--- src/rtl/t1_pack.sv ---
// t1_pack: packs 10-bit t1 coefficients little-endian into a 32-bit word stream.
// Coefficient i occupies stream bits 10i..10i+9; bit 0 of o_data is the
// earliest stream bit. One polynomial is N_COEFF coefficients, 10*N_COEFF/32 words.
//
// Ports:
//   clk        - clock, all state on rising edge
//   rst        - synchronous active-high reset
//   i_valid    - coefficient valid
//   i_t1       - 10-bit unsigned coefficient
//   o_ready    - block can accept a coefficient this cycle (registered state only)
//   o_valid    - o_data holds a complete packed word
//   o_data     - packed word
//   o_last     - final word of the polynomial (qualifies o_valid)
//   i_ready    - downstream accepts the word
//   o_overflow - sticky: a coefficient arrived while o_ready was low
module t1_pack #(
  parameter int N_COEFF = 256
) (
  input  logic        clk,
  input  logic        rst,
  input  logic        i_valid,
  input  logic [9:0]  i_t1,
  output logic        o_ready,
  output logic        o_valid,
  output logic [31:0] o_data,
  output logic        o_last,
  input  logic        i_ready,
  output logic        o_overflow
);

  localparam int N_WORDS = 10 * N_COEFF / 32;
  localparam int CW      = $clog2(N_COEFF);
  localparam int WW      = $clog2(N_WORDS);

  typedef enum logic {FILL, DRAIN} state_t;

  state_t        state_q, state_d;
  logic [63:0]   acc_q, acc_d;
  logic [6:0]    cnt_q, cnt_d;
  logic [CW-1:0] ccnt_q, ccnt_d;
  logic [WW-1:0] wcnt_q, wcnt_d;
  logic          ovf_q;

  logic          push, pop;
  logic [63:0]   base;
  logic [6:0]    pos;

  assign o_ready    = (state_q == FILL) && (cnt_q <= 7'd54);
  assign o_valid    = (cnt_q >= 7'd32);
  assign o_data     = acc_q[31:0];
  assign o_last     = o_valid && (wcnt_q == WW'(N_WORDS - 1));
  assign o_overflow = ovf_q;

  assign push = i_valid & o_ready;
  assign pop  = o_valid & i_ready;

  // A pop retires the low word before the new coefficient is merged, so the
  // insert position is measured after the shift.
  always_comb begin
    base = pop ? {32'd0, acc_q[63:32]} : acc_q;
    pos  = cnt_q - (pop ? 7'd32 : 7'd0);
    acc_d = base;
    cnt_d = pos;
    if (push) begin
      acc_d = base | ({54'd0, i_t1} << pos);
      cnt_d = pos + 7'd10;
    end
  end

  always_comb begin
    state_d = state_q;
    ccnt_d  = ccnt_q;
    wcnt_d  = wcnt_q;
    if (push) begin
      if (ccnt_q == CW'(N_COEFF - 1)) begin
        ccnt_d  = '0;
        state_d = DRAIN;
      end else begin
        ccnt_d = ccnt_q + 1'b1;
      end
    end
    // The final pop leaves cnt at zero because the polynomial is word-aligned,
    // so the next polynomial starts with an empty accumulator.
    if (pop) begin
      if (o_last) begin
        wcnt_d  = '0;
        state_d = FILL;
      end else begin
        wcnt_d = wcnt_q + 1'b1;
      end
    end
  end

  always_ff @(posedge clk) begin
    if (rst) begin
      state_q <= FILL;
      acc_q   <= '0;
      cnt_q   <= '0;
      ccnt_q  <= '0;
      wcnt_q  <= '0;
      ovf_q   <= 1'b0;
    end else begin
      state_q <= state_d;
      acc_q   <= acc_d;
      cnt_q   <= cnt_d;
      ccnt_q  <= ccnt_d;
      wcnt_q  <= wcnt_d;
      ovf_q   <= ovf_q | (i_valid & ~o_ready);
    end
  end

endmodule

--- config.mk ---
export PLATFORM = asap7
export DESIGN_NAME = t1_pack
export DESIGN_NICKNAME = d
export VERILOG_FILES = /design/src/rtl/t1_pack.sv
export SDC_FILE = /design/constraint.sdc
export NUM_CORES = 1
export LEC_CHECK = 0
export ABC_AREA = 1
export ABC_CLOCK_PERIOD_IN_PS = 370
export BUFFER_PORTS_ARGS = -buffer_cell BUFx2_ASAP7_75t_R
export CAP_MARGIN = 40
export CORE_ASPECT_RATIO = 1.5
export CORE_UTILIZATION = 39
export CORNER = TC
export CTS_CLUSTER_DIAMETER = 8
export DETAILED_ROUTE_END_ITERATION = 6
export HOLD_SLACK_MARGIN = 5.0
export PLACE_DENSITY_LB_ADDON = 0.2
export SLEW_MARGIN = 10
export SYNTH_ARGS = -nofsm -noshare
export SYNTH_HDL_FRONTEND = slang
export SYNTH_SLANG_ARGS = --single-unit
--- constraint.sdc ---
# times in ps, capacitances in fF
create_clock -name clk -period 370 [get_ports clk]
set_input_delay 74 -clock clk [delete_from_list [all_inputs] [get_ports clk]]
set_output_delay 74 -clock clk [all_outputs]
set_load 0.5 [all_outputs]
==> results of run 1 <==
==> cells in the final DEF (no fill, tap or decap), drive strengths merged, types with 2 or more instances in the layout <==
cell type	synthesis	final
OR2	2	2
AOI21	111	111
NOR3	3	3
OR3	6	6
INV	87	88
BUF	72	76
AND3	21	21
AND4	2	2
NOR2	75	75
OAI21	34	34
AND2	14	14
NAND2	104	104
AO21	47	47
DFFHQN	87	87
XOR2	2	2
OA21	10	10
NAND3	5	5
==> through the flow <==
step,setup WS [ps],area (um^2)
2_1_floorplan,88.5,79.0
3_3_place_gp,59.5,82.1
3_5_place_dp,55.6,82.1
4_1_cts,26.1,84.1
5_1_grt,18.6,84.1
6_report,28.8,84.1
==> worst paths after layout <==
path                   from         to  depth (start not counted)
setup / recovery   cnt_q[6]     o_last                          5
hold / removal      i_valid  ccnt_q[7]                          3
setup reg to reg   cnt_q[1]  acc_q[20]                          7
hold reg to reg   ccnt_q[1]  ccnt_q[1]                          1
==> cell type report <==
class | instances | share of cell area (%)
tap | 128 | 4.44
clock inverter | 1 | 0.0867
clock buffer | 14 | 2.22
sequential | 87 | 30.2
inverter | 87 | 4.63
multi-input combinational | 440 | 52.6
timing repair buffer | 62 | 5.90
==> flip-flops by register name, indices dropped and copies added (netlist names) <==
name,count
state_q,1
wcnt_q,7
ccnt_q,8
acc_q,64
cnt_q,6
o_overflow,1
==> worst min-delay path, stage by stage <==
cell,delay [ps]
BUFx2,18
AO21x1,21
AOI21x1,10
==> synthesized netlist by cell type, drive strengths merged <==
library cell / number
AND2: 14
AND3: 21
AND4: 2
AO21: 47
AO22: 1
AOI21: 111
AOI211: 1
BUF: 72
DFFHQN: 87
INV: 87
NAND2: 104
NAND3: 5
NOR2: 75
NOR3: 3
OA21: 10
OAI21: 34
OR2: 2
OR3: 6
OR4: 1
XNOR2: 1
XOR2: 2
==> power breakdown <==
| group | internal (mW) | switching (mW) | total (mW) | leakage, nW |
|---|---|---|---|---|
| Clock | 0.0955 | 0.0948 | 0.190 | 2.52 |
| Combinational | 0.0416 | 0.0804 | 0.122 | 52.3 |
| Sequential | 0.291 | 0.00405 | 0.295 | 19.2 |
| Total | 0.428 | 0.179 | 0.607 | 73.9 |
==> per-layer routing <==
metal,global-route usage (%),vias to the layer above,wire length [um]
M6,0,0,0
M4,1.91,45,74
M1,-,2150,-
M2,15.1,2746,565
M5,2.42,0,44
M7,0,-,0
M3,17.1,165,862
==> cells by family after synthesis <==
| logic type | count (synthesis) | share of synthesized area [%] |
|---|---|---|
| xor gates and xnor gates | 3 | 0.609 |
| DFF | 87 | 32.1 |
| AOI/OAI and AO/OA | 204 | 28.3 |
| buffers and inverters | 159 | 12.0 |
| and+or+nand+nor | 233 | 27.0 |
==> flow_metrics.py, run 1 <==
metrics = {
    "worst_setup_path": {
        "cp_top_family": "simple AND/OR/NAND/NOR gates",
        "crit_fanout": 4,
        "cpPeakStageDelay_ps": 68,
        "rrSetupSlack_ps": 52,
        "worstPathRequired_ps": 296,
        "start_kind": "register",
        "crit_slowest_cell": "DFFHQNx1",
        "path_class": "register to output pin",
        "timing.critical_path.mode_cell": "OR3x1",
        "crit_buf_inv": 2,
        "worstSetupEndpointType": "output pin",
        "worst_ep_arrival_time_ps": 267,
        "path_cells": "AND2x2 -> OR3x1 -> OR3x1 -> INVx1 -> BUFx2",
    },
    "floorplan": {
        "core_um2": 200,
        "die_h_um": 19.4,
        "fp.dieArea_um2": 265,
        "start_util_pct": 39.6,
        "ios": 50,
        "rows": 64,
        "chipWidth_um": 13.6,
    },
    "yosys": {
        "synthTopCellsByArea": "DFFHQNx1 32%, AOI21x1 16%, NAND2x1 11%",
        "synth_seq_area_share_pct": 32.1,
        "ys_types": 29,
        "synth_area_um2": 79.0,
        "yosys.area.top_type_share_pct": 32.1,
        "yosysTopAreaCell": "DFFHQNx1",
        "synthCells": 686,
        "ys_warn_count": 1,
        "syn_avg_cell_area_um2": 0.115,
        "yosys_register_bits": 87,
        "syn-num-nets": 700,
    },
    "final_layout": {
        "num-fill-cells": 1080,
        "area.growth.synth_to_final_pct": 6.40,
        "nets": 701,
        "fin_util_pct": 42.1,
        "regArea_um2": 25.4,
        "instances_no_fill": 819,
        "layout-drive-gt1-share_pct": 16.4,
        "n_antenna_cell": 0,
        "multi_input_area_um2": 44.2,
    },
    "clock_network": {
        "clk_pin_slew_ps": 26,
        "ctsHoldBuffers": 0,
        "clock_latency_ps": 67,
        "clock_sinks": 87,
        "clk_path_buf_depth": 2,
        "htreeDepth": 3,
        "cts-root-buf": "BUFx4",
        "cts_resized": 0,
        "numCtsBuffers": 9,
        "tritoncts": "done",
        "cts_setup_buffers": 0,
    },
    "placed_design": {
        "placedCellCount": 804,
        "place.gp.congestion": 0.555,
        "io_buffer_count": 49,
        "hpwl_um": 1170,
    },
    "flow_run": {
        "drv_cap": 0,
    },
    "run_status": {
        "status": "complete, no violations",
    },
    "worst_hold_path": {
        "hp-class": "input port to register",
    },
    "routing": {
        "viasPerCell": 6.23,
        "wl_per_cell_um": 1.89,
        "drt-pass1-iter-count": 3,
        "vias": 5106,
        "drtIter0Drc": 58,
        "wl_um": 1550,
        "ant_nets": 0,
        "drc": 0,
    },
    "power_and_ir_drop": {
        "vdd_drop_max_mv": 2.15,
        "power.density_mw_per_mm2": 7220,
        "p_leak_nw": 73.9,
        "total_power_mw": 0.607,
    },
    "global_routing": {
        "grt_pass1_vias": 5124,
        "grt-ovfl-total": 0,
        "grt_first_pass_wirelength_um": 2520,
        "grt_max_degree": 74,
        "grt_usage_pct": 7.59,
    },
    "timing": {
        "finalHoldViolCount": 0,
        "fin_worst_skew_ps": 4.75,
        "tightest_slew_ps": 272,
        "fmax_mhz": 2930,
        "fin_crit_sh_pct": 92.2,
        "setup_tns_ps": 0,
        "slew_violations": 0,
        "hold_ws_ps": 42.1,
        "period_needed_ps": 341,
        "rsz0062_at_grt": "no",
        "relSlewSlack_pct": 14.8,
        "setup_viol": 0,
    },
}
Power figures use the tool's default switching activity.
==> run 2, diff against run 1 <==
--- a/config.mk
+++ b/config.mk
@@ -15,7 +15,8 @@
 export CTS_CLUSTER_DIAMETER = 8
 export DETAILED_ROUTE_END_ITERATION = 6
 export HOLD_SLACK_MARGIN = 5.0
-export PLACE_DENSITY_LB_ADDON = 0.2
+export PLACE_DENSITY = 0.57
+export SKIP_CTS_REPAIR_TIMING = 1
 export SLEW_MARGIN = 10
 export SYNTH_ARGS = -nofsm -noshare
 export SYNTH_HDL_FRONTEND = slang
==> flow_metrics.py, run 2 (same netlist as run 1, synthesis figures left out) <==
metrics = {
    "worst_setup_path": {
        "worstSetupEndpointType": "output pin",
        "worst_ep_arrival_time_ps": 269,
        "worstPathRequired_ps": 296,
        "timing.critical_path.mode_cell": "OR3x1",
        "cp_top_family": "simple AND/OR/NAND/NOR gates",
        "start_kind": "register",
        "crit_slowest_cell": "DFFHQNx1",
        "cpPeakStageDelay_ps": 70,
        "path_cells": "AND2x2 -> OR3x1 -> OR3x1 -> INVx1 -> BUFx2",
        "crit_fanout": 4,
        "rrSetupSlack_ps": 52,
        "timing.rr.start": "cnt_q[1]",
        "crit_buf_inv": 2,
        "path_class": "register to output pin",
        "r2r_cells": 7,
        "r2r-end": "acc_q[21]",
    },
    "final_layout": {
        "top_register": "acc_q",
        "area.growth.synth_to_final_pct": 7.32,
        "fin_util_pct": 42.5,
        "largest_reg_flops": 64,
        "nets": 702,
        "top_regs": "acc_q x64, ccnt_q x8, wcnt_q x7",
        "n_antenna_cell": 0,
        "fin_area_um2": 84.8,
        "layout-drive-gt1-share_pct": 16.6,
        "num-fill-cells": 1072,
        "layout_common_cells": "111 x AOI21x1, 103 x NAND2x1, 87 x DFFHQNx1, 85 x INVx1, 72 x NOR2x1",
        "final_common_cell": "AOI21x1",
        "instances_no_fill": 821,
    },
    "placed_design": {
        "placedCellCount": 805,
        "placed_cell_area_um2": 82.5,
        "io_buffer_count": 49,
        "hpwl_um": 1130,
        "place.gp.congestion": 0.563,
    },
    "clock_network": {
        "htreeDepth": 3,
        "clock_latency_ps": 66,
        "numCtsBuffers": 9,
        "tritoncts": "done",
        "clk_path_buf_depth": 2,
        "cts-root-buf": "BUFx4",
        "clk_pin_slew_ps": 31,
        "clock_sinks": 87,
    },
    "routing": {
        "wl_m4_um": 71,
        "wl_per_cell_um": 1.83,
        "wl_m3_um": 828,
        "vias": 5110,
        "wl_um": 1500,
        "ant_nets": 0,
        "drc": 0,
        "wl_m2_um": 568,
        "viasPerCell": 6.22,
        "drt-pass1-iter-count": 3,
        "drtIter0Drc": 82,
    },
    "timing": {
        "fin_crit_sh_pct": 92.8,
        "setup_tns_ps": 0,
        "fin_worst_skew_ps": 4.20,
        "rsz0062_at_grt": "no",
        "slew_violations": 0,
        "finalHoldViolCount": 0,
        "fmax_mhz": 2910,
        "relSlewSlack_pct": 33.7,
        "hold_ws_ps": 38.5,
        "period_needed_ps": 343,
        "setup_viol": 0,
        "tightest_slew_ps": 212,
    },
    "global_routing": {
        "grt_first_pass_wirelength_um": 2410,
        "grt_usage_pct": 7.20,
        "grt-ovfl-total": 0,
        "grt_pass1_vias": 4907,
        "grt_max_degree": 74,
    },
    "power_and_ir_drop": {
        "p_leak_nw": 75.0,
        "pwr-share-seq_pct": 49.1,
        "pwr-share-comb_pct": 20.2,
        "switchingPower_mw": 0.200,
        "p_clk_share_pct": 30.7,
        "p_sw_share_pct": 33.3,
        "vdd_drop_max_mv": 2.26,
        "power.density_mw_per_mm2": 7080,
        "p_int_mw": 0.400,
    },
    "worst_hold_path": {
        "hp-class": "input port to register",
        "hold_start": "i_valid",
        "worstHoldPathCells": 3,
        "holdPathEnd": "ccnt_q[7]",
    },
    "floorplan": {
        "rows": 64,
        "start_util_pct": 39.6,
        "core_um2": 200,
        "die_h_um": 19.4,
        "ios": 50,
        "chipWidth_um": 13.6,
        "fp.dieArea_um2": 265,
    },
    "run_status": {
        "status": "complete, no violations",
    },
    "flow_run": {
        "drv_cap": 0,
    },
}
run 2: changes by cell type in the layout (fill, tap and decap cells not counted), sizes merged:
cell     previous run  this run
BUF                76        73
CKINVDC             0         2
INV                88        91
run 2: tightest hold or removal path: stages:
cell     delay, ps
BUFx2           18
AO21x1          21
AOI21x1         10
run 2: how the worst max path moves through the flow:
stage | from | end | slack, ps | cells after the start
after floorplan | i_ready | wcnt_q[6] | 88 | 7
after global placement | i_ready | acc_q[30] | 51 | 8
after detailed placement | i_ready | acc_q[30] | 42 | 8
after CTS | cnt_q[6] | o_last | 26 | 5
after global routing | wcnt_q[2] | o_last | 14 | 6
final | cnt_q[6] | o_last | 27 | 5
run 2: metrics by stage:
step | setup slack (ps) | power [mW]
global placement | 51.1 | 0.429
detailed placement | 41.9 | 0.430
floorplan | 88.5 | 0.415
finish | 26.8 | 0.601
CTS | 26.0 | 0.605
global route | 13.7 | 0.619
run 2: area by class of cell:
type,count,area [um^2],share of cell area (%)
inverter,87,3.89,4.59
sequential,87,25.4,29.9
tap,128,3.73,4.40
timing repair buffer,63,5.34,6.29
clock buffer,10,1.12,1.32
clock inverter,6,1.17,1.38
multi-input combinational,440,44.2,52.1
run 2: metal layers:
metal	up-vias	part of all wire, %	global-route usage, %
M2	2766	38	15.1
M3	156	55	16.1
M4	35	4.7	1.52
M5	0	2.4	1.81
M6	0	0	0
M1	2153	-	-
M7	-	0	0
run 2: power by group through the flow:
stage / clock network [mW] / logic (mW) / registers [mW]
2_1_floorplan: 0 / 0.109 / 0.306
3_3_place_gp: 0 / 0.122 / 0.307
4_1_cts: 0.187 / 0.123 / 0.295
6_report: 0.185 / 0.121 / 0.295
5_1_grt: 0.195 / 0.129 / 0.295
3_5_place_dp: 0 / 0.122 / 0.307
==> run 3, diff against run 2 <==
--- a/config.mk
+++ b/config.mk
@@ -14,10 +14,9 @@
 export CORNER = TC
 export CTS_CLUSTER_DIAMETER = 8
 export DETAILED_ROUTE_END_ITERATION = 6
-export HOLD_SLACK_MARGIN = 5.0
+export MAX_ROUTING_LAYER = M5
 export PLACE_DENSITY = 0.57
 export SKIP_CTS_REPAIR_TIMING = 1
-export SLEW_MARGIN = 10
 export SYNTH_ARGS = -nofsm -noshare
 export SYNTH_HDL_FRONTEND = slang
 export SYNTH_SLANG_ARGS = --single-unit
==> flow_metrics.py, run 3 (same netlist as run 1, synthesis figures left out) <==
metrics = {
    "placed_design": {
        "place.gp.congestion": 0.626,
        "io_buffer_count": 49,
        "placed_cell_area_um2": 82.5,
        "hpwl_um": 1130,
        "pre_cts_slack_ps": 41.5,
        "placedCellCount": 805,
    },
    "power_and_ir_drop": {
        "power.density_mw_per_mm2": 7910,
        "p_leak_nw": 76.8,
        "vdd_drop_max_mv": 2.40,
        "total_power_mw": 0.676,
    },
    "run_status": {
        "status": "complete, no violations",
    },
    "worst_hold_path": {
        "hold_start": "i_valid",
        "holdPathEnd": "ccnt_q[7]",
        "hp-class": "input port to register",
        "worstHoldPathCells": 3,
    },
    "timing": {
        "period_needed_ps": 343,
        "rsz0062_at_grt": "no",
        "tightest_slew_ps": 214,
        "finalHoldViolCount": 0,
        "setup_tns_ps": 0,
        "relSlewSlack_pct": 33.0,
        "fin_crit_sh_pct": 92.7,
        "slew_violations": 0,
        "worst_slack_ps": 27.1,
        "fmax_mhz": 2920,
        "setup_viol": 0,
        "fin_worst_skew_ps": 5.74,
    },
    "clock_network": {
        "clock_latency_ps": 67,
        "htreeDepth": 3,
        "cts-root-buf": "BUFx4",
        "numCtsBuffers": 9,
        "clk_path_buf_depth": 2,
        "clk_pin_slew_ps": 30,
        "tritoncts": "done",
        "clock_sinks": 87,
    },
    "final_layout": {
        "nets": 702,
        "layout_common_cells": "111 x AOI21x1, 103 x NAND2x1, 87 x DFFHQNx1, 85 x INVx1, 72 x NOR2x1",
        "top_regs": "acc_q x64, ccnt_q x8, wcnt_q x7",
        "num-fill-cells": 1066,
        "largest_reg_flops": 64,
        "area.growth.synth_to_final_pct": 8.08,
        "n_antenna_cell": 0,
        "fin_area_um2": 85.4,
        "top_register": "acc_q",
        "final_common_cell": "AOI21x1",
        "instances_no_fill": 820,
        "layout-drive-gt1-share_pct": 16.5,
    },
    "routing": {
        "viasPerCell": 6.17,
        "drtIter0Drc": 69,
        "wl_um": 1520,
        "drt-pass1-iter-count": 3,
        "vias": 5061,
        "wl_per_cell_um": 1.85,
        "drc": 0,
        "ant_nets": 0,
    },
    "worst_setup_path": {
        "rrSetupSlack_ps": 49,
        "path_class": "register to output pin",
        "crit_fanout": 4,
        "cpPeakStageDelay_ps": 69,
        "crit_slowest_cell": "DFFHQNx1",
        "r2r-end": "acc_q[22]",
        "worstSetupEndpointType": "output pin",
        "cp_top_family": "simple AND/OR/NAND/NOR gates",
        "path_cells": "AND2x2 -> OR3x1 -> OR3x1 -> INVx1 -> BUFx2",
        "worstPathRequired_ps": 296,
        "timing.rr.start": "cnt_q[1]",
        "start_kind": "register",
        "r2r_cells": 7,
        "timing.critical_path.mode_cell": "OR3x1",
        "crit_buf_inv": 2,
        "worst_ep_arrival_time_ps": 269,
    },
    "global_routing": {
        "grt_pass1_vias": 4870,
        "grt_max_degree": 74,
        "grt_first_pass_wirelength_um": 2420,
        "grt_usage_pct": 9.48,
        "grt-ovfl-total": 0,
    },
    "floorplan": {
        "die_h_um": 19.4,
        "chipWidth_um": 13.6,
        "ios": 50,
        "rows": 64,
        "start_util_pct": 39.6,
        "core_um2": 200,
        "fp.dieArea_um2": 265,
    },
    "flow_run": {
        "drv_cap": 0,
    },
}
-- run 3: cell count changes in the layout (fill, tap and decap cells not counted) --
cell / change
BUFx24: +4
INVx5: +1
BUFx10: -1
CKINVDCx6p67: -2
INVx6: -3
-- run 3: metal layers --
metal / vias up / track usage (%) / routed length [um]
M6: 0 / - / 0
M5: 0 / 2.41 / 47
M2: 2703 / 15.2 / 569
M4: 41 / 1.40 / 67
M1: 2152 / - / -
M3: 165 / 16.1 / 834
M7: - / - / 0
-- run 3: report_power, final --
part	internal (mW)	switching [mW]	leakage (nW)
sequential	0.291	0.00415	19.2
combinational	0.0416	0.0798	53.5
clock	0.155	0.105	4.22
-- run 3: tightest hold or removal path, delay by kind of cell --
family | cells | cell delay, ps
AOI/OAI and AO/OA | 2 | 30
buffers and inverters | 1 | 18
-- run 3: area by class of cell --
type                            count  area (um^2)  share of cell area, %
Multi-Input combinational cell    440         44.2                   51.7
Tap cell                          128         3.73                   4.37
Sequential cell                    87         25.4                   29.7
Clock buffer                       13         2.67                   3.12
Timing Repair Buffer               63         5.34                   6.25
Inverter                           87         3.89                   4.56
Clock inverter                      2        0.219                  0.256
-- run 3: how the worst max path moves through the flow --
| stage | from | to | slack, ps | depth (start not counted) |
|---|---|---|---|---|
| after global routing | cnt_q[6] | o_last | 15 | 5 |
| after floorplan | i_ready | wcnt_q[6] | 88 | 7 |
| after CTS | cnt_q[6] | o_last | 26 | 5 |
| after global placement | i_ready | acc_q[17] | 47 | 8 |
| after detailed placement | i_ready | acc_q[31] | 42 | 8 |
| final | cnt_q[6] | o_last | 27 | 5 |
-- run 3: per-stage QoR --
stage          hold WS, ps  util [%]
2_1_floorplan         52.3         -
3_3_place_gp          53.4      41.3
3_5_place_dp          54.7      41.3
4_1_cts               36.8      42.8
5_1_grt               35.5      42.8
6_report              37.8      42.8
